This run uses the ASAP7 PDK with modified .lib files. The gates' delay, capacitance and power values were changed, so the results differ from those of the original ASAP7. The other PDK files (.lef, .gds, wire RC) are unchanged.

$ cat src/rtl/seed_pkg.sv
// Shared types and constants for the seed generator: basis stepping modes,
// handshake states and the default 8-bit Galois tap mask.
package seed_pkg;

  typedef enum logic {
    SEED_CNT  = 1'b0,
    SEED_LFSR = 1'b1
  } seed_mode_e;

  typedef enum logic {
    SEED_IDLE = 1'b0,
    SEED_HOLD = 1'b1
  } seed_state_e;

  // x^8 + x^6 + x^5 + x^4 + 1, maximal length (period 255) for 8 bits
  localparam logic [7:0] DEFAULT_TAPS8 = 8'hB8;

endpackage

$ cat src/rtl/seed_expand.sv
// Expands a basis value into a wide seed by repeating {~basis, basis},
// most significant copy first.
module seed_expand #(
  parameter int BASIS_W = 8,
  parameter int SEED_W  = 32
) (
  input  logic [BASIS_W-1:0] basis_i,
  output logic [SEED_W-1:0]  seed_o
);

  localparam int REP = SEED_W / (2 * BASIS_W);

  if (BASIS_W < 2 || SEED_W <= 0 || (SEED_W % (2 * BASIS_W)) != 0) begin : g_bad_params
    $fatal(1, "seed_expand: SEED_W must be a nonzero multiple of 2*BASIS_W and BASIS_W >= 2");
  end

  assign seed_o = {REP{~basis_i, basis_i}};

endmodule

$ cat src/rtl/seed_gen.sv
// Free-running basis register (wrapping counter or Galois LFSR) with a
// valid/ready capture handshake that freezes one expanded seed per request.
module seed_gen
  import seed_pkg::*;
#(
  parameter int                 BASIS_W   = 8,
  parameter int                 SEED_W    = 32,
  parameter logic [BASIS_W-1:0] LFSR_TAPS = BASIS_W'(DEFAULT_TAPS8)
) (
  input  logic               clk,
  input  logic               reset,
  input  logic               rst_seedgen,
  input  logic               mode,
  input  logic               load,
  input  logic [BASIS_W-1:0] load_val,
  input  logic               req,
  input  logic               seed_ready,
  output logic               seed_valid,
  output logic [SEED_W-1:0]  seed,
  output logic [SEED_W-1:0]  seed_live
);

  if (BASIS_W < 2 || SEED_W <= 0 || (SEED_W % (2 * BASIS_W)) != 0) begin : g_bad_params
    $fatal(1, "seed_gen: SEED_W must be a nonzero multiple of 2*BASIS_W and BASIS_W >= 2");
  end

  seed_mode_e         mode_e;
  logic [BASIS_W-1:0] basis_q, basis_d;
  logic [BASIS_W-1:0] lfsr_next;
  seed_state_e        state_q, state_d;
  logic [SEED_W-1:0]  seed_q, seed_d;
  logic [SEED_W-1:0]  seed_cap;

  assign mode_e = seed_mode_e'(mode);

  // An all-zero LFSR would lock up, so zero steps to 1.
  always_comb begin
    lfsr_next = (basis_q >> 1) ^ (basis_q[0] ? LFSR_TAPS : '0);
    if (basis_q == '0) begin
      lfsr_next = BASIS_W'(1);
    end
  end

  always_comb begin
    basis_d = basis_q;
    if (rst_seedgen) begin
      basis_d = '0;
    end else if (load) begin
      basis_d = load_val;
      if (mode_e == SEED_LFSR && load_val == '0) begin
        basis_d = BASIS_W'(1);
      end
    end else if (mode_e == SEED_LFSR) begin
      basis_d = lfsr_next;
    end else begin
      basis_d = basis_q + BASIS_W'(1);
    end
  end

  seed_expand #(.BASIS_W(BASIS_W), .SEED_W(SEED_W)) u_expand_cap (
    .basis_i (basis_q),
    .seed_o  (seed_cap)
  );

  seed_expand #(.BASIS_W(BASIS_W), .SEED_W(SEED_W)) u_expand_live (
    .basis_i (basis_q),
    .seed_o  (seed_live)
  );

  // Handshake: a seed transfers on a cycle where seed_valid && seed_ready.
  // While seed_valid is high and seed_ready is low, seed is held and req is
  // ignored. A transfer with req high recaptures in the same cycle.
  always_comb begin
    state_d = state_q;
    seed_d  = seed_q;
    unique case (state_q)
      SEED_IDLE: begin
        if (req) begin
          seed_d  = seed_cap;
          state_d = SEED_HOLD;
        end
      end
      SEED_HOLD: begin
        if (seed_ready) begin
          if (req) begin
            seed_d = seed_cap;
          end else begin
            state_d = SEED_IDLE;
          end
        end
      end
      default: state_d = SEED_IDLE;
    endcase
  end

  always_ff @(posedge clk or negedge reset) begin
    if (!reset) begin
      basis_q <= '0;
      state_q <= SEED_IDLE;
      seed_q  <= '0;
    end else begin
      basis_q <= basis_d;
      state_q <= state_d;
      seed_q  <= seed_d;
    end
  end

  assign seed_valid = (state_q == SEED_HOLD);
  assign seed       = seed_q;

endmodule

$ cat config.mk
export PLATFORM = asap7
export DESIGN_NAME = seed_gen
export DESIGN_NICKNAME = d
export VERILOG_FILES = /design/src/rtl/seed_pkg.sv /design/src/rtl/seed_expand.sv /design/src/rtl/seed_gen.sv
export SDC_FILE = /design/constraint.sdc
export NUM_CORES = 1
export LEC_CHECK = 0
export ABC_AREA = 1
export BC_NLDM_LIB_FILES = /design/modified/asap7sc7p5t_AO_RVT_FF_nldm_211120.lib /design/modified/asap7sc7p5t_INVBUF_RVT_FF_nldm_220122.lib /design/modified/asap7sc7p5t_OA_RVT_FF_nldm_211120.lib /design/modified/asap7sc7p5t_SIMPLE_RVT_FF_nldm_211120.lib /design/modified/asap7sc7p5t_SEQ_RVT_FF_nldm_220123.lib
export BUFFER_PORTS_ARGS = -buffer_cell BUFx2_ASAP7_75t_R
export CORE_ASPECT_RATIO = 0.7
export CORE_MARGIN = 1
export CORE_UTILIZATION = 44
export CORNER = BC
export CTS_CLUSTER_SIZE = 16
export DETAILED_ROUTE_END_ITERATION = 7
export HOLD_SLACK_MARGIN = 3.0
export PLACE_DENSITY_LB_ADDON = 0.08
export SLEW_MARGIN = 20
export SYNTH_ARGS = -nofsm -noshare
export SYNTH_HDL_FRONTEND = slang
export SYNTH_SLANG_ARGS = --single-unit
$ cat constraint.sdc
# times in ps, capacitances in fF
create_clock -name clk -period 98 [get_ports clk]
set_clock_uncertainty 10 [all_clocks]
set_input_delay 19.6 -clock clk [delete_from_list [all_inputs] [get_ports clk]]
set_output_delay 19.6 -clock clk [all_outputs]
set_load 5 [all_outputs]
$ cat asap7_excerpts/config.mk
# Excerpt of asap7/config.mk
# A value set with ?= is a default, which the design's own settings replace.
export DONT_USE_CELLS          = *x1p*_ASAP7* *xp*_ASAP7*
export DONT_USE_CELLS          += SDF* ICG*
export IO_PLACER_H             ?= M4
export IO_PLACER_V             ?= M5
export PLACE_DENSITY ?= 0.60
export MIN_ROUTING_LAYER       ?= M2
export MIN_CLK_ROUTING_LAYER   ?= M4
export MAX_ROUTING_LAYER       ?= M7
$ cat asap7_excerpts/tech.lef
# Excerpt of asap7/lef/asap7_tech_1x_201209.lef
LAYER M2
  TYPE ROUTING ;
  DIRECTION HORIZONTAL ;
  WIDTH 0.018 ;
  PITCH 0.045 0.036 ;
END M2
LAYER M3
  TYPE ROUTING ;
  DIRECTION VERTICAL ;
  PITCH 0.036 ;
  WIDTH 0.018 ;
END M3
LAYER M4
  TYPE ROUTING ;
  DIRECTION HORIZONTAL ;
  PITCH 0.048 ;
  WIDTH 0.024 ;
END M4
LAYER M5
  TYPE ROUTING ;
  DIRECTION VERTICAL ;
  PITCH 0.048 ;
  WIDTH 0.024 ;
END M5
LAYER M6
  TYPE ROUTING ;
  DIRECTION HORIZONTAL ;
  PITCH 0.064 ;
  WIDTH 0.032 ;
END M6
LAYER M7
  TYPE ROUTING ;
  DIRECTION VERTICAL ;
  PITCH 0.064 ;
  WIDTH 0.032 ;
  TYPE ROUTING ;
  DIRECTION VERTICAL ;
END M7
# Excerpt of asap7/lef/asap7sc7p5t_28_R_1x_220121a.lef
SITE asap7sc7p5t
  CLASS CORE ;
  SIZE 0.054 BY 0.270 ;
END asap7sc7p5t
$ cat asap7_excerpts/setRC.tcl
# Excerpt of asap7/setRC.tcl
# Resistance in kohm and capacitance in fF, per um of wire. Final timing uses extracted values instead.
set_layer_rc -layer M2 -resistance 4.62311E-02 -capacitance 1.84542E-01
set_layer_rc -layer M3 -resistance 3.63251E-02 -capacitance 1.53955E-01
set_layer_rc -layer M4 -resistance 2.03083E-02 -capacitance 1.89434E-01
set_layer_rc -layer M5 -resistance 1.93005E-02 -capacitance 1.71593E-01
set_layer_rc -layer M6 -resistance 1.18619E-02 -capacitance 1.76146E-01
set_layer_rc -layer M7 -resistance 1.25311E-02 -capacitance 1.47030E-01
set_wire_rc -signal -resistance 3.23151E-02 -capacitance 1.73323E-01
set_wire_rc -clock -resistance 5.13971E-02 -capacitance 1.44549E-01
$ cat asap7_excerpts/modified/cells.lib
/* Modified .lib (not the original ASAP7 values) */
/* An excerpt, not the whole library; the values are the modified ones that the flow read. It holds,
   for a selection of cell families, the type with the most instances after synthesis of run 1. Some
   cells of the worst setup path after synthesis of run 1 are included. Some of that path's arcs
   have their delay table, with only the index points near the path's slews and loads. Of an arc's
   conditions, only those that set its delay on the path are kept. Further tables are examples, with
   their first few index points only. Units and nominal conditions, the same in each file, are given
   once. Other cells, attributes and tables are omitted. */
/* /design/modified/asap7sc7p5t_AO_RVT_FF_nldm_211120.lib (modified) */
library (asap7sc7p5t_AO_RVT_FF_nldm_211120) {
  delay_model : table_lookup;
  capacitive_load_unit (1,ff);
  leakage_power_unit : "1pW";
  time_unit : "1ps";
  voltage_unit : "1V";
  nom_voltage : 0.77;
  lu_table_template (delay_template_7x7_x1) {
    variable_1 : input_net_transition;
    variable_2 : total_output_net_capacitance;
  }
  power_lut_template (power_template_7x7_x1) {
    variable_1 : input_transition_time;
    variable_2 : total_output_net_capacitance;
  }
  cell (AO21x1_ASAP7_75t_R) {
    area : 0.08748;
    leakage_power () {
      value : 165.671;
    }
    pin (Y) {
      direction : output;
      function : "(A1 * A2) + (B)";
      max_capacitance : 46.08;
      timing () {
        related_pin : "A1";
        timing_sense : positive_unate;
        timing_type : combinational;
        cell_fall (delay_template_7x7_x1) {
          index_1 ("5, 10, 20");
          index_2 ("0.72, 1.44, 2.88");
          values ( \
            "9.26712, 10.6867, 13.1457", \
            "10.2372, 11.656, 14.1181", \
            "12.1068, 13.5372, 16.004" \
          );
        }
      }
      timing () {
        related_pin : "B";
        timing_sense : positive_unate;
        timing_type : combinational;
        when : "(!A1 * A2)";
        cell_fall (delay_template_7x7_x1) {
          index_1 ("5, 10");
          index_2 ("0.72, 1.44");
          values ( \
            "9.74084, 11.1598", \
            "10.4655, 11.8855" \
          );
        }
      }
      internal_power () {
        related_pin : "B";
        when : "(!A1 * !A2)";
        rise_power (power_template_7x7_x1) {
          index_1 ("5, 10");
          index_2 ("0.72, 1.44");
          values ( \
            "0.0722465, 0.0756453", \
            "0.0687776, 0.0715743" \
          );
        }
      }
    }
    pin (A1) {
      direction : input;
      capacitance : 0.78741;
    }
    pin (A2) {
      direction : input;
      capacitance : 0.8054;
    }
    pin (B) {
      direction : input;
      capacitance : 0.805768;
    }
  }
  cell (AOI21x1_ASAP7_75t_R) {
    area : 0.11664;
    pin (Y) {
      direction : output;
      function : "(!A1 * !B) + (!A2 * !B)";
      max_capacitance : 23.04;
      timing () {
        related_pin : "A2";
        timing_sense : negative_unate;
        timing_type : combinational;
        cell_rise (delay_template_7x7_x1) {
          index_1 ("5, 10");
          index_2 ("0.36, 0.72");
          values ( \
            "4.30238, 4.92437", \
            "5.04761, 5.70405" \
          );
        }
      }
    }
    pin (A1) {
      direction : input;
      capacitance : 1.57453;
    }
    pin (A2) {
      direction : input;
      capacitance : 1.38401;
    }
    pin (B) {
      direction : input;
      capacitance : 1.57686;
    }
  }
}
/* /design/modified/asap7sc7p5t_INVBUF_RVT_FF_nldm_220122.lib (modified) */
library (asap7sc7p5t_INVBUF_RVT_FF_nldm_211120) {
  lu_table_template (delay_template_7x7_x1) {
    variable_1 : input_net_transition;
    variable_2 : total_output_net_capacitance;
  }
  power_lut_template (power_template_7x7_x1) {
    variable_1 : input_transition_time;
    variable_2 : total_output_net_capacitance;
  }
  cell (BUFx12f_ASAP7_75t_R) {
    area : 0.26244;
    pin (Y) {
      direction : output;
      function : "A";
      max_capacitance : 368.64;
      timing () {
        related_pin : "A";
        timing_sense : positive_unate;
        timing_type : combinational;
        cell_rise (delay_template_7x7_x1) {
          index_1 ("10, 20, 40");
          index_2 ("5.76, 11.52");
          values ( \
            "9.17017, 10.4503", \
            "10.887, 12.182", \
            "13.2399, 14.5564" \
          );
        }
      }
    }
    pin (A) {
      direction : input;
      capacitance : 2.36759;
    }
  }
  cell (BUFx2_ASAP7_75t_R) {
    area : 0.0729;
    leakage_power () {
      value : 231.363;
    }
    pin (Y) {
      direction : output;
      function : "A";
      max_capacitance : 92.16;
      internal_power () {
        related_pin : "A";
        rise_power (power_template_7x7_x1) {
          index_1 ("5, 10, 20");
          index_2 ("1.44, 2.88");
          values ( \
            "0.148703, 0.155489", \
            "0.144252, 0.150161", \
            "0.140472, 0.144601" \
          );
        }
      }
    }
    pin (A) {
      direction : input;
      capacitance : 0.525108;
    }
  }
  cell (INVx1_ASAP7_75t_R) {
    area : 0.04374;
    leakage_power () {
      value : 64.9062;
    }
    pin (Y) {
      direction : output;
      function : "!A";
      max_capacitance : 46.08;
      timing () {
        related_pin : "A";
        timing_sense : negative_unate;
        timing_type : combinational;
        cell_rise (delay_template_7x7_x1) {
          index_1 ("5, 10");
          index_2 ("0.72, 1.44");
          values ( \
            "4.37585, 6.03971", \
            "5.62111, 7.45655" \
          );
        }
      }
    }
    pin (A) {
      direction : input;
      capacitance : 0.663205;
    }
  }
}
/* /design/modified/asap7sc7p5t_OA_RVT_FF_nldm_211120.lib (modified) */
library (asap7sc7p5t_OA_RVT_FF_nldm_211120) {
  lu_table_template (delay_template_7x7_x1) {
    variable_1 : input_net_transition;
    variable_2 : total_output_net_capacitance;
  }
  cell (OA21x2_ASAP7_75t_R) {
    area : 0.10206;
    leakage_power () {
      value : 230.866;
    }
    pin (Y) {
      direction : output;
      function : "(A1 * B) + (A2 * B)";
      max_capacitance : 92.16;
      timing () {
        related_pin : "A1";
        timing_sense : positive_unate;
        timing_type : combinational;
        cell_rise (delay_template_7x7_x1) {
          index_1 ("5, 10, 20");
          index_2 ("1.44, 2.88");
          values ( \
            "10.5727, 12.2833", \
            "11.5606, 13.2716", \
            "13.4547, 15.1481" \
          );
        }
      }
    }
    pin (A1) {
      direction : input;
      capacitance : 0.544154;
    }
    pin (A2) {
      direction : input;
      capacitance : 0.570671;
    }
    pin (B) {
      direction : input;
      capacitance : 0.559962;
    }
  }
}
/* /design/modified/asap7sc7p5t_SIMPLE_RVT_FF_nldm_211120.lib (modified) */
library (asap7sc7p5t_SIMPLE_RVT_FF_nldm_250407) {
  lu_table_template (delay_template_7x7) {
    variable_1 : input_net_transition;
    variable_2 : total_output_net_capacitance;
  }
  cell (AND2x2_ASAP7_75t_R) {
    area : 0.08748;
    cell_leakage_power : 148.051;
    leakage_power () {
      value : 148.051;
    }
    pin (Y) {
      direction : output;
      function : "(A * B)";
      max_capacitance : 92.16;
    }
    pin (A) {
      direction : input;
      capacitance : 0.616424;
    }
    pin (B) {
      direction : input;
      capacitance : 0.628942;
    }
  }
  cell (AND2x4_ASAP7_75t_R) {
    area : 0.1458;
    pin (Y) {
      direction : output;
      function : "(A * B)";
      max_capacitance : 184.32;
      timing () {
        related_pin : "A";
        timing_sense : positive_unate;
        timing_type : combinational;
        cell_fall (delay_template_7x7) {
          index_1 ("10, 20");
          index_2 ("2.88, 5.76, 11.52, 23.04");
          values ( \
            "12.7763, 14.5616, 17.6168, 23.2006", \
            "15.419, 17.2028, 20.2611, 25.8427" \
          );
        }
      }
    }
    pin (A) {
      direction : input;
      capacitance : 1.22984;
    }
    pin (B) {
      direction : input;
      capacitance : 1.18516;
    }
  }
  cell (NAND2x1_ASAP7_75t_R) {
    area : 0.08748;
    cell_leakage_power : 151.887;
    leakage_power () {
      value : 151.887;
    }
    pin (Y) {
      direction : output;
      function : "(!A) + (!B)";
      max_capacitance : 46.08;
      timing () {
        related_pin : "A";
        timing_sense : negative_unate;
        timing_type : combinational;
        cell_rise (delay_template_7x7) {
          index_1 ("5, 10, 20");
          index_2 ("0.72, 1.44, 2.88");
          values ( \
            "6.82435, 8.58634, 12.0114", \
            "8.2667, 10.0392, 13.4876", \
            "10.819, 12.928, 16.5123" \
          );
        }
      }
    }
    pin (A) {
      direction : input;
      capacitance : 1.38109;
    }
    pin (B) {
      direction : input;
      capacitance : 1.3831;
    }
  }
  cell (NOR2x1_ASAP7_75t_R) {
    area : 0.08748;
    cell_leakage_power : 86.6998;
    leakage_power () {
      value : 86.6998;
    }
    pin (Y) {
      direction : output;
      function : "(!A * !B)";
      max_capacitance : 46.08;
    }
    pin (A) {
      direction : input;
      capacitance : 0.99139;
    }
    pin (B) {
      direction : input;
      capacitance : 1.00481;
    }
  }
  cell (NOR2x2_ASAP7_75t_R) {
    area : 0.1458;
    pin (Y) {
      direction : output;
      function : "(!A * !B)";
      max_capacitance : 92.16;
      timing () {
        related_pin : "A";
        timing_sense : negative_unate;
        timing_type : combinational;
        cell_fall (delay_template_7x7) {
          index_1 ("5, 10");
          index_2 ("1.44, 2.88");
          values ( \
            "5.75409, 7.24765", \
            "7.01073, 8.51953" \
          );
        }
      }
    }
    pin (A) {
      direction : input;
      capacitance : 1.91856;
    }
    pin (B) {
      direction : input;
      capacitance : 2.02619;
    }
  }
  cell (OR4x1_ASAP7_75t_R) {
    area : 0.10206;
    cell_leakage_power : 167.311;
    leakage_power () {
      value : 167.311;
    }
    pin (Y) {
      direction : output;
      function : "(A) + (B) + (C) + (D)";
      max_capacitance : 46.08;
      timing () {
        related_pin : "A";
        timing_sense : positive_unate;
        timing_type : combinational;
        cell_rise (delay_template_7x7) {
          index_1 ("5, 10");
          index_2 ("0.72, 1.44, 2.88");
          values ( \
            "9.36426, 11.2977, 14.9238", \
            "10.7023, 12.638, 16.2747" \
          );
        }
      }
    }
    pin (A) {
      direction : input;
      capacitance : 0.578098;
    }
    pin (B) {
      direction : input;
      capacitance : 0.540008;
    }
    pin (C) {
      direction : input;
      capacitance : 0.538854;
    }
    pin (D) {
      direction : input;
      capacitance : 0.55479;
    }
  }
  cell (TIEHIx1_ASAP7_75t_R) {
    area : 0.04374;
    cell_leakage_power : 1.32321;
    leakage_power () {
      value : 1.32321;
    }
    pin (H) {
      direction : output;
      function : "1";
    }
  }
  cell (XNOR2x2_ASAP7_75t_R) {
    area : 0.16038;
    cell_leakage_power : 410.611;
    leakage_power () {
      value : 410.611;
    }
    pin (Y) {
      direction : output;
      function : "(A * B) + (!A * !B)";
      max_capacitance : 92.16;
      timing () {
        related_pin : "A";
        timing_sense : non_unate;
        timing_type : combinational;
        cell_rise (delay_template_7x7) {
          index_1 ("5, 10, 20");
          index_2 ("1.44, 2.88, 5.76");
          values ( \
            "20.5279, 22.7727, 26.8028", \
            "21.6718, 23.9219, 27.9479", \
            "23.6738, 25.921, 29.9574" \
          );
        }
      }
    }
    pin (A) {
      direction : input;
      capacitance : 1.20129;
    }
    pin (B) {
      direction : input;
      capacitance : 1.12592;
    }
  }
}
/* /design/modified/asap7sc7p5t_SEQ_RVT_FF_nldm_220123.lib (modified) */
library (asap7sc7p5t_SEQ_RVT_FF_nldm_220123) {
  lu_table_template (delay_template_7x7) {
    variable_1 : input_net_transition;
    variable_2 : total_output_net_capacitance;
  }
  power_lut_template (passive_power_template_7x1) {
    variable_1 : input_transition_time;
  }
  cell (DFFASRHQNx1_ASAP7_75t_R) {
    area : 0.37908;
    leakage_power () {
      value : 305.074;
    }
    pin (QN) {
      direction : output;
      function : "IQN";
      max_capacitance : 46.08;
      timing () {
        related_pin : "CLK";
        timing_sense : non_unate;
        timing_type : rising_edge;
        cell_rise (delay_template_7x7) {
          index_1 ("5, 10, 20");
          index_2 ("5.76, 11.52");
          values ( \
            "31.9105, 41.2944", \
            "32.7804, 42.1854", \
            "34.3255, 43.7269" \
          );
        }
      }
    }
    pin (CLK) {
      direction : input;
      capacitance : 0.442774;
      internal_power () {
        when : "(!D * !RESETN * !SETN * !QN)";
        rise_power (passive_power_template_7x1) {
          index_1 ("5, 10, 20");
          values ( \
            "0.23415, 0.230762, 0.22748" \
          );
        }
      }
    }
    pin (D) {
      direction : input;
      capacitance : 0.548618;
    }
    pin (RESETN) {
      direction : input;
      capacitance : 0.70656;
    }
    pin (SETN) {
      direction : input;
      capacitance : 1.02472;
    }
    ff (IQN,IQNN) {
      clear : "!SETN";
      clocked_on : "CLK";
      next_state : "!D";
      preset : "!RESETN";
    }
  }
}
(results with the modified .lib)
# After elaboration in Yosys (flattened, before gate mapping)
# Cells that the tools add are included.
[totals] reg_bits=41
[op_classes] add_sub_neg=1 reduce_logical=3 n_eq_ne=1 muxes=12 bitwise_logic=3
[op_table] cell="2-to-1 mux 32 bit" count=2
[op_table] cell="one-hot mux 32 bit (2 select lines)" count=1
[op_table] cell="2-to-1 mux 8 bit" count=6
[op_table] cell="zero test 8 bit" count=2
[op_table] cell="adder 8 x 1 -> 8 bit, second input constant" count=1
[op_table] cell="inverter 8 bit" count=1
[op_table] cell="bitwise XOR 7 x 8 -> 8 bit" count=1
[op_table] cell="2-to-1 mux 1 bit" count=2
[op_table] cell="!= test 2 bit, second input constant" count=1
[op_table] cell="one-hot mux 1 bit (2 select lines)" count=1
[op_table] cell="logical AND 1 bit" count=1
[op_table] cell="inverter 1 bit" count=1

# Longest topological paths before layout
# Gate-level depths: netlist of run 1.
[logic_depth] ltp_word=6 ltp_mapped=7

# Hierarchy
# A second synthesis of run 1 with hierarchy kept.
[hier_totals] hier_cells=295 area_unflattened_um2=36.479
[modules_own_cells] mod="seed_gen" cells_per_inst=231 instances=1 area_each_um2=31.814 seq_area_each_um2=15.542
[modules_own_cells] mod="seed_expand" cells_per_inst=32 instances=2 area_each_um2=2.333 seq_area_each_um2=0.000

# Least setup slack after synthesis of run 1
# No wires, ideal clock.
[synth_path] path_type="register to register" start="register basis_q[0]" end="register basis_q[4]" n_path_buf=1 t_arrival_ps=97.2 setup_ps=8.4 synth_period_minus_slack_ps=115.6 slack_ps=-17.6 path_stages_with_launch=7 t_required_ps=79.6 path_cell_list="DFFASRHQNx1 > BUFx12f > NOR2x2 > AND2x4 > AO21x1 > AO21x1 > AOI21x1"
[synth_via] elab_chain_len=6
[synth_rtl] item="start, declared" line_no="seed_gen.sv:28" text="logic [BASIS_W-1:0] basis_q, basis_d;"
[synth_rtl] item="start signal, assigned" line_no="seed_gen.sv:102" text="basis_q <= basis_d;"
[synth_rtl] item="branches (longest 3 deep; another with adder 8 x 1 -> 8 bit)"
[synth_rtl] item="2-to-1 mux 8 bit *" line_no="seed_gen.sv:53" text="end else if (mode_e == SEED_LFSR) begin"
[synth_rtl] item="2-to-1 mux 8 bit *" line_no="seed_gen.sv:48" text="end else if (load) begin"
[synth_rtl] item="2-to-1 mux 8 bit *" line_no="seed_gen.sv:46" text="if (rst_seedgen) begin"
[synth_rtl] item="named net basis_d[4]" line_no="seed_gen.sv:28"
# Mark *: on every way through the listed nets, which the timed path passes.
# A chain may end at the register's enable or synchronous reset.

# Worst setup path in the final report of run 1
[layout_path] start="register basis_q[0]" end="output port seed_live[8]"
[layout_via] elab_chain_len=1
[layout_rtl] item="inverter 8 bit" line_no="seed_expand.sv:17" text="assign seed_o = {REP{~basis_i, basis_i}};"
[layout_rtl] item="end, declared" line_no="seed_gen.sv:20" text="output logic [SEED_W-1:0] seed_live"
# No other way between the ends.

# Cells and area after synthesis of run 1, for the excerpt's cell types
[synth_cell_usage] cell_type="BUFx2" count=35 area_um2=2.552
[synth_cell_usage] cell_type="INVx1" count=31 area_um2=1.356
[synth_cell_usage] cell_type="DFFASRHQNx1" count=25 area_um2=9.477
[synth_cell_usage] cell_type="AO21x1" count=17 area_um2=1.487
[synth_cell_usage] cell_type="NOR2x1" count=15 area_um2=1.312
[synth_cell_usage] cell_type="AOI21x1" count=14 area_um2=1.633
[synth_cell_usage] cell_type="OA21x2" count=12 area_um2=1.225
[synth_cell_usage] cell_type="XNOR2x2" count=3 area_um2=0.481
[synth_cell_usage] cell_type="NOR2x2" count=2 area_um2=0.292
[synth_cell_usage] cell_type="OR4x1" count=2 area_um2=0.204
[synth_cell_usage] cell_type="AND2x2" count=2 area_um2=0.175
[synth_cell_usage] cell_type="NAND2x1" count=2 area_um2=0.175
[synth_cell_usage] cell_type="BUFx12f" count=1 area_um2=0.262
[synth_cell_usage] cell_type="AND2x4" count=1 area_um2=0.146
[synth_cell_usage] cell_type="TIEHIx1" count=1 area_um2=0.044
[synth_cell_usage] cell_type="other types (10)" count=22 area_um2=2.581
[synth_cell_usage] cell_type="all cells" count=185 area_um2=23.401

# Slew, load and delay along the worst setup path after synthesis of run 1
# No wires, ideal clock.
[synth_launch] path_type="register to register" launch_clk_at_ps=0.0
[synth_path_arcs] cell_type="DFFASRHQNx1" arc="CLK->QN" edge_in_out="rise->rise" input_slew_ps=0.0 fanout=3 output_load_fF=7.89 arc_delay_ps=34.5 t_out_ps=34.5
[synth_path_arcs] cell_type="BUFx12f" arc="A->Y" edge_in_out="rise->rise" input_slew_ps=31.8 fanout=8 output_load_fF=9.85 arc_delay_ps=13.2 t_out_ps=47.7
[synth_path_arcs] cell_type="NOR2x2" arc="A->Y" edge_in_out="rise->fall" input_slew_ps=7.0 fanout=3 output_load_fF=2.78 arc_delay_ps=7.6 t_out_ps=55.4
[synth_path_arcs] cell_type="AND2x4" arc="A->Y" edge_in_out="fall->fall" input_slew_ps=13.6 fanout=7 output_load_fF=6.18 arc_delay_ps=15.7 t_out_ps=71.1
[synth_path_arcs] cell_type="AO21x1" arc="A1->Y" edge_in_out="fall->fall" input_slew_ps=8.9 fanout=1 output_load_fF=0.81 arc_delay_ps=10.2 t_out_ps=81.3
[synth_path_arcs] cell_type="AO21x1" arc="B->Y" edge_in_out="fall->fall" input_slew_ps=5.1 fanout=1 output_load_fF=1.38 arc_delay_ps=11.1 t_out_ps=92.4
[synth_path_arcs] cell_type="AOI21x1" arc="A2->Y" edge_in_out="fall->rise" input_slew_ps=6.7 fanout=1 output_load_fF=0.55 arc_delay_ps=4.9 t_out_ps=97.2
[synth_path_end] t_arrival_ps=97.2 t_required_ps=79.6 slack_ps=-17.6

(results with the modified .lib)
==> flow_summary.yaml, run 1 <==
drt:
  drtPass1Iterations: 2
  vias: 2177
  ant_nets: 0
  vias_per_cell: 5.71
  drt_wl_total_um: 649
  avgRoutedWirePerCell_um: 1.70
  drtIter0Drc: 48
  drcViolationCount: 0
critical_path:
  cp-start-kind: "flop"
  reg2reg_from: "basis_q[2]"
  cp.arrival_ps: 79
  worstPathMaxFanout: 3
  r2r-end: "basis_q[5]"
  cp-startpoint: "basis_q[0]"
  cpMaxStageDelayCell: "DFFASRHQNx1"
  cp_num_buf_inv: 3
  worst_path_most_repeated_cell: "BUFx6f"
  worstRegToRegCells: 6
  cp-endpoint: "seed_live[8]"
  rrSetupSlack_ps: -10
  crit_type: "reg -> out"
  crit_path_end_kind: "output port"
  path_delay_family: "buffers and inverters"
  path_cells: "BUFx3, BUFx6f, BUFx6f"
  slowest_delay_ps: 25
  cp.depth: 3
  critPathRequiredTime_ps: 68
sta:
  period_minus_slack_ps: 108
  max_freq_mhz: 9230
  rsz0062_at_grt: "yes"
  setup_slack_ps: -10.4
  max_slew.worst_pin.slew_ps: 53.9
  relSlewSlack: 0.832
  finalCritPeriodShare: 1.11
  hold_violations: 0
  fin_hold_ws_ps: 3.33
  finalMaxSlewViolations: 0
  setup_viol: 54
yosys:
  synth_comb_area_leader: "compound AO/OA/AOI/OAI gates"
  yosys.cell_types.count: 25
  synth_compound_area_frac: 0.250
  synth_xor_area_frac: 0.0206
  ys_seq_area_frac: 0.405
  synth_flop_cell: "DFFASRHQNx1"
  synth_area_leaders: "DFFASRHQNx1 40%, BUFx2 11%, AOI21x1 7.0%"
  avgSynthCellArea_um2: 0.126
  postSynth.asyncResetShare: 1.00
  synth.most_common_cell: "BUFx2"
  synth.top_cell.area_share: 0.405
  ys_ff_latch: 25
  synth_top_area_cell: "DFFASRHQNx1"
  yosys_warnings: 1
  synthTopCellsByCount: "35 x BUFx2, 31 x INVx1, 25 x DFFASRHQNx1"
  synthAdderAreaFrac: 0
  synth_simple_gate_area_frac: 0.117
  synth.cell_area_um2: 23.4
  synthCells: 185
die:
  die_x_um: 10.7
  initial_utilization: 0.456
  coreArea_um2: 51.3
  io_pins: 80
  die-area_um2: 86.8
  rows: 22
  dieHeight_um: 8.10
clock_network:
  cts.reportedPaths.clkPinSlew_ps: 19
  cts_sinks: 25
  cts_root_buffer: "BUFx2"
  clk_latency_ps: 24
  cts_tree: "done"
  cts_max_path_buffers: 2
  cts_max_level: 1
  numCtsBuffers: 3
place:
  io_buffers: 79
  hpwl_um: 437
  place_congestion: 0.517
status:
  status: "complete, but fails checks"
  violations: "setup timing"
finish:
  drive_gt1_frac: 0.665
  final_util: 0.826
  final_nets: 353
  syn2layout_area_growth_pct: 81.1
  antennaDiodeCount: 0
power_and_ir_drop:
  power_density_mw_per_mm2: 27900
  power.leakage_uw: 0.0684
  vdd_ir_drop_max_uv: 13300
grt:
  gr-total-overflow: 0
  grt_max_degree: 26
  grt_pass1_vias: 1983
  grt_pass1_wl_um: 935
  grt_usage: 0.0855
worst_hold_path:
  hp-class: "in -> reg"
  min_from: "load_val[5]"
run:
  cap_violations: 0
## cell families (layout without fill, tap and decap cells)
family | after synthesis | in the layout
buf+inv | 74 | 202
compound gates | 54 | 54
simple gates | 28 | 28
flops | 25 | 25
xor+xnor | 3 | 3
other cells | 1 | 25
## worst min-delay path by stage
stage | endpoint | slack, ps | cells after the start
3_5_place_dp | seed[27] | 13 | 1
5_1_grt | basis_q[5] | 3 | 4
6_report | basis_q[5] | 3 | 4
4_1_cts | basis_q[5] | 3 | 4
2_1_floorplan | basis_q[0] | -0.04 | 0
3_3_place_gp | seed[27] | 13 | 1
## final cells by class
type,count,area (µm²)
Inverter,33,2.08
Timing Repair Buffer,165,18.5
Tie cell,25,1.09
Clock buffer,4,0.292
Fill cell,216,8.94
Tap cell,44,1.28
Sequential cell,25,9.48
Multi-Input combinational cell,85,9.62
## where the power goes
group          internal, µW  switching, µW  leakage (µW)  total [µW]
Clock                  36.4            103      0.000463         140
Sequential              252           32.5       0.00463         284
Combinational           317            442        0.0633         759
Total                   605            578        0.0684        1180
## registers in the layout, summed over array words and instances (netlist names)
signal and count:
seed_valid 1, basis_q 8, seed 16
## worst register-to-register path: cells and delay by family (launching register included)
family | cells | stage delay, ps
flip-flops | 1 | 27
AND/OR/NAND/NOR | 3 | 39
buffers and inverters | 1 | 12
AO/OA/AOI/OAI | 2 | 12
## cells in the final DEF (no fill, tap or decap), drive strengths merged
cell and count:
AND4 1, AND3 1, AO31 2, OR2 1, XNOR2 3, AO21 17
NOR2 17, NOR3 1, NAND2 2, OA21 12, AOI21 14, BUF 169
TIEHI 25, AND2 3, DFFASRHQN 25, OAI21 9, INV 33, OR4 2
## timing repair
| item | CTS | global route |
|---|---|---|
| endpoints found under the setup margin | 71 | 81 |
| pin swaps | 10 | 10 |
| gates cloned | 0 | 1 |
| gates resized for setup | 165 | 82 |
| hold endpoints to repair | 33 | 1 |
| setup buffers | 32 | 16 |
| hold buffers | 14 | 1 |
## per-layer routing
layer | wire length (µm) | GRT usage | vias to the layer above | part of all wire
M2 | 227 | 0.189 | 1137 | 0.35
M7 | 0 | 0 | - | 0
M3 | 309 | 0.167 | 170 | 0.48
M1 | - | - | 821 | -
M6 | 0 | 0 | 0 | 0
M5 | 34 | 0.0323 | 0 | 0.052
M4 | 77 | 0.0323 | 49 | 0.12
## through the flow
step | setup TNS, ps | power (µW) | instances | instance area, µm² | setup WS (ps)
floorplan | -138 | 694 | 209 | 25.0 | -17.1
global placement | -0.532 | 793 | 313 | 30.5 | -0.532
detailed placement | -2.28 | 795 | 313 | 30.5 | -2.06
CTS | -255 | 1080 | 363 | 38.4 | -9.49
global route | -460 | 1220 | 381 | 42.4 | -13.0
finish | -295 | 1180 | 381 | 42.4 | -10.4
Note: power is estimated with default switching activity, not from simulation.
==> run 2: changes to the inputs <==
ABC_AREA = unset   (was 1)
CORE_UTILIZATION = 40   (was 44)
TNS_END_PERCENT = 1   (was unset)
(results with the modified .lib)
==> run 2 against run 1 <==
Effect of this change: the flow still finishes with violations (setup timing); via count fell by 7.9%; power fell by 3.0%; clock-buffer cell count unchanged; largest cell class unchanged; largest power group unchanged.
==> flow_summary.yaml, run 2 <==
power_and_ir_drop:
  power_density_mw_per_mm2: 30800
  combPwrFrac: 0.569
  vdd_ir_drop_max_uv: 12000
  p_sw_uw: 554
  clockPowerShare: 0.176
  internal_power_uw: 593
  swShare: 0.483
  seqPwrFrac: 0.255
  p_total_uw: 1150
  power.leakage_uw: 0.0576
sta:
  rsz0062_at_grt: "yes"
  finalCritPeriodShare: 1.23
  setup_viol: 69
  hold_violations: 0
  setup_slack_ps: -22.8
  max_slew.worst_pin.slew_ps: 52.3
  relSlewSlack: 0.837
  period_minus_slack_ps: 121
  finalMaxSlewViolations: 0
  max_freq_mhz: 8280
status:
  violations: "setup timing"
  status: "complete, but fails checks"
critical_path:
  cp.depth: 3
  reg2reg_from: "basis_q[0]"
  cp_num_buf_inv: 0
  cp-endpoint: "basis_q[6]"
  crit_path_end_kind: "flop"
  cp.arrival_ps: 133
  cp-start-kind: "flop"
  slowest_delay_ps: 39
  cp-startpoint: "basis_q[0]"
  path_cells: "OR5x1, OR5x1, OA211x2"
  r2r-end: "basis_q[6]"
  rrSetupSlack_ps: -23
  crit_type: "reg -> reg"
  worst_path_most_repeated_cell: "OR5x1"
  cpMaxStageDelayCell: "OR5x1"
  worstPathMaxFanout: 4
  path_delay_family: "simple AND/OR/NAND/NOR gates"
  critPathRequiredTime_ps: 111
  worstRegToRegCells: 3
clock_network:
  cts.reportedPaths.clkPinSlew_ps: 21
  clk_latency_ps: 25
  cts_max_level: 1
  numCtsBuffers: 3
  cts_max_path_buffers: 2
  cts_sinks: 25
  cts_tree: "done"
  cts_root_buffer: "BUFx2"
grt:
  grt_max_degree: 25
  grt_pass1_vias: 1933
  grtUsagem2: 0.168
  grt_pass1_wl_um: 905
  busiest_layer: "M2"
  grt_usage: 0.0765
  gr-total-overflow: 0
  use_m4: 0.0289
  grt_use_m3: 0.150
die:
  rows: 23
  dieHeight_um: 8.40
  die_x_um: 11.1
  die-area_um2: 93.5
  initial_utilization: 0.415
  io_pins: 80
  coreArea_um2: 56.3
finish:
  nFillCells: 315
  final_nets: 321
  fin_area_um2: 37.3
  largest_reg_flops: 16
  mostFrequentLayoutCell: "BUFx3"
  most-common-layout-cells: "73 x BUFx3, 36 x BUFx6f, 28 x BUFx2, 25 x DFFASRHQNx1, 25 x TIEHIx1"
  syn2layout_area_growth_pct: 59.6
  antennaDiodeCount: 0
  final-seq-area_um2: 9.48
  multi_input_area_um2: 9.42
  finalNonFillerCells: 351
  drive_gt1_frac: 0.656
drt:
  ant_nets: 0
  vias_per_cell: 5.71
  drtIter0Drc: 28
  drcViolationCount: 0
  vias: 2005
  drtPass1Iterations: 3
  avgRoutedWirePerCell_um: 1.62
  drt_wl_total_um: 570
place:
  io_buffers: 79
  place_congestion: 0.521
  hpwl_um: 442
  placed_cell_area_um2: 31.2
  dpl.cell_count: 323
run:
  cap_violations: 0
yosys:
  postSynth.asyncResetShare: 1.00
  yosys.cell_types.count: 31
  yosys_warnings: 1
  synth.top_cell.area_share: 0.405
  synthCells: 184
  synthTopCellsByCount: "39 x BUFx2, 29 x INVx1, 25 x DFFASRHQNx1"
  synth.most_common_cell: "BUFx2"
  ys_ff_latch: 25
  ys_seq_area_frac: 0.405
  synth_top_area_cell: "DFFASRHQNx1"
  synth_area_leaders: "DFFASRHQNx1 41%, BUFx2 12%, OA21x2 8.3%"
  synth.cell_area_um2: 23.4
  avgSynthCellArea_um2: 0.127
  synth_flop_cell: "DFFASRHQNx1"
worst_hold_path:
  hp-class: "in -> reg"
## run 2: timing repair
item | 4_1_cts | 5_1_grt
setup endpoints to repair | 72 | 77
hold buffers | 9 | 0
endpoints found under the hold margin | 29 | 0
gates resized for setup | 136 | 23
setup buffers | 6 | 9
pin swaps | 12 | 2
## run 2: worst min-delay path by stage
stage	start	endpoint	slack (ps)	depth (start not counted)
2_1_floorplan	reset	basis_q[0]	-0.04	0
3_3_place_gp	seed[26]	seed[26]	11	1
3_5_place_dp	seed[24]	seed[24]	11	1
4_1_cts	load_val[5]	basis_q[5]	3	3
5_1_grt	load_val[5]	basis_q[5]	3	3
6_report	load_val[5]	basis_q[5]	4	3
## run 2: worst min-delay path: stages
cell and delay (ps):
BUFx2 8, OA21x2 10, AO32x1 8
## run 2: through the flow
step	setup TNS, ps	worst slack (ps)	util	hold slack, ps
after floorplan	-437	-48.0	-	-0.0352
after global placement	-131	-21.7	0.553	11.3
after detailed placement	-133	-21.9	0.553	11.5
after CTS	-614	-20.1	0.636	3.35
after global routing	-791	-24.0	0.662	3.40
final	-603	-22.8	0.662	3.86
## run 2: final cells by class
type	instances	area share
Timing Repair Buffer	135	0.368
Sequential cell	25	0.254
Tap cell	46	0.0360
Inverter	29	0.0457
Multi-Input combinational cell	87	0.253
Tie cell	25	0.0293
Clock buffer	4	0.0145
## run 2: cells by family after synthesis
kind of cell / after synthesis / share of synthesized area
flops: 25 / 0.405
compound gates: 45 / 0.216
other cells: 1 / 0.00187
buf+inv: 71 / 0.192
simple gates: 37 / 0.150
xor+xnor: 5 / 0.0343
## run 2: metal layers
metal | wire length, µm | part of all wire
M2 | 223 | 0.39
M3 | 259 | 0.45
M4 | 55 | 0.096
M5 | 32 | 0.056
M6 | 0 | 0
M7 | 0 | 0
## run 2: power groups by stage
stage | registers (µW) | logic, µW | clock network, µW
after CTS | 291 | 630 | 206
after global placement | 291 | 546 | 0
after global routing | 295 | 679 | 214
after floorplan | 310 | 405 | 0
final | 293 | 653 | 202
after detailed placement | 291 | 548 | 0
==> run 3: changes to the inputs <==
ABC_AREA = 1   (was unset)
SLEW_MARGIN = unset   (was 20)
(results with the modified .lib)
==> run 3 against run 2 <==
Effect of this change: the flow still finishes with violations (setup timing); sequential share of layout area increased by 1.5 points; worst hold slack lost 0.10 ps; register-to-register slack better by 9 ps; flip-flop and latch count did not move; design area shrank 5.6%; die area hardly changed; fmax up 6.2%; critical endpoint is now seed_live[8]; largest cell class unchanged.
==> flow_summary.yaml, run 3 (synthesized netlist as in run 1, its figures left out) <==
status:
  status: "complete, but fails checks"
  violations: "setup timing"
finish:
  final_nets: 316
  final-seq-area_um2: 9.48
  largest_reg_flops: 16
  nFillCells: 342
  syn2layout_area_growth_pct: 50.4
  mostFrequentLayoutCell: "BUFx3"
  most-common-layout-cells: "75 x BUFx3, 34 x BUFx2, 25 x DFFASRHQNx1, 25 x TIEHIx1, 22 x BUFx6f"
  antennaDiodeCount: 0
  finalNonFillerCells: 346
  multi_input_area_um2: 9.08
  drive_gt1_frac: 0.590
  final_util: 0.625
clock_network:
  cts_tree: "done"
  numCtsBuffers: 3
  cts_root_buffer: "BUFx2"
  cts_sinks: 25
  cts_max_path_buffers: 2
  clk_latency_ps: 24
  cts.reportedPaths.clkPinSlew_ps: 19
  cts_max_level: 1
die:
  rows: 23
  initial_utilization: 0.415
  die_x_um: 11.1
  io_pins: 80
  dieHeight_um: 8.40
  die-area_um2: 93.6
  coreArea_um2: 56.3
place:
  hpwl_um: 437
  dpl.cell_count: 318
  place_congestion: 0.531
  io_buffers: 79
  place_ws_ps: -2.69
grt:
  grt_pass1_vias: 1920
  grt_pass1_wl_um: 900
  grt_usage: 0.0762
  gr-total-overflow: 0
  grt_max_degree: 26
critical_path:
  reg2reg_from: "basis_q[0]"
  cp.arrival_ps: 84
  critPathRequiredTime_ps: 68
  cp-start-kind: "flop"
  crit_path_end_kind: "output port"
  crit_type: "reg -> out"
  cp-startpoint: "basis_q[0]"
  worstPathMaxFanout: 2
run:
  cap_violations: 0
power_and_ir_drop:
  p_total_uw: 1010
  power_density_mw_per_mm2: 28700
  vdd_ir_drop_max_uv: 12300
  power.leakage_uw: 0.0481
worst_hold_path:
  min_from: "load_val[1]"
  hp-class: "in -> reg"
sta:
  max_slew.worst_pin.slew_ps: 65.2
  rsz0062_at_grt: "yes"
  finalMaxSlewViolations: 0
  max_freq_mhz: 8800
  setup_viol: 57
  finalSetupTns_ps: -402
  finalCritPeriodShare: 1.16
  setup_slack_ps: -15.7
  period_minus_slack_ps: 114
  relSlewSlack: 0.796
  hold_violations: 0
drt:
  avgRoutedWirePerCell_um: 1.63
  drtIter0Drc: 64
  drt_wl_total_um: 565
  vias_per_cell: 5.62
  ant_nets: 0
  vias: 1946
  drcViolationCount: 0
  drtPass1Iterations: 2
## run 3: cell types whose count changed in the layout (fill, tap and decap cells not counted), sizes merged, moves of 3 or more
cell,before,now
NOR2,4,17
AO21,7,17
AOI21,5,14
NAND2,10,2
BUF,139,132
OA21,19,12
INV,29,33
OA211,4,0
OAI21,5,9
OR3,4,0
OR5,4,0
XOR2,4,0
OR2,4,1
## run 3: worst paths after layout
| path | to | slack [ps] | cells past startpoint |
|---|---|---|---|
| setup / recovery | seed_live[8] | -16 | 4 |
| hold / removal | basis_q[1] | 4 | 4 |
| setup reg to reg | basis_q[5] | -14 | 7 |
| hold reg to reg | seed[21] | 12 | 1 |
| max in group asynchronous | basis_q[3] | 53 | 3 |
| min in group asynchronous | basis_q[7] | 7 | 3 |
## run 3: power breakdown
part / leakage, µW / switching, µW / internal (µW)
Clock: 0.000463 / 102 / 36.4
Sequential: 0.00463 / 35.6 / 252
Combinational: 0.0430 / 382 / 204
## run 3: worst max-delay path: stages (launching register included)
cell	delay (ps)
DFFASRHQNx1	25
BUFx3	10
BUFx6f	8
BUFx6f	8
BUFx6f	9
## run 3: area by class of cell
| type | instances | share of cell area |
|---|---|---|
| multi-input combinational | 85 | 0.258 |
| clock buffer | 4 | 0.00829 |
| tie | 25 | 0.0311 |
| timing repair buffer | 128 | 0.343 |
| tap | 46 | 0.0381 |
| inverter | 33 | 0.0522 |
| sequential | 25 | 0.269 |
## run 3: timing repair
action / CTS / global route
hold buffers: 14 / 1
pin swaps: 4 / 0
setup endpoints to repair: 71 / 73
endpoints found under the hold margin: 32 / 1
resized for setup: 106 / 15
setup buffers: 9 / 0
## run 3: layer usage
layer / GRT usage / share of wire / wire length [µm]
M7: 0 / 0 / 0
M6: 0 / 0 / 0
M5: 0.0267 / 0.064 / 36
M4: 0.0379 / 0.13 / 75
M3: 0.143 / 0.43 / 243
M2: 0.167 / 0.37 / 210
## run 3: stage by stage
step | instance area (µm²) | hold slack, ps
2_1_floorplan | 24.5 | -0.0352
3_3_place_gp | 30.7 | 12.5
3_5_place_dp | 30.7 | 12.6
4_1_cts | 34.7 | 3.40
5_1_grt | 35.2 | 3.38
6_report | 35.2 | 3.76
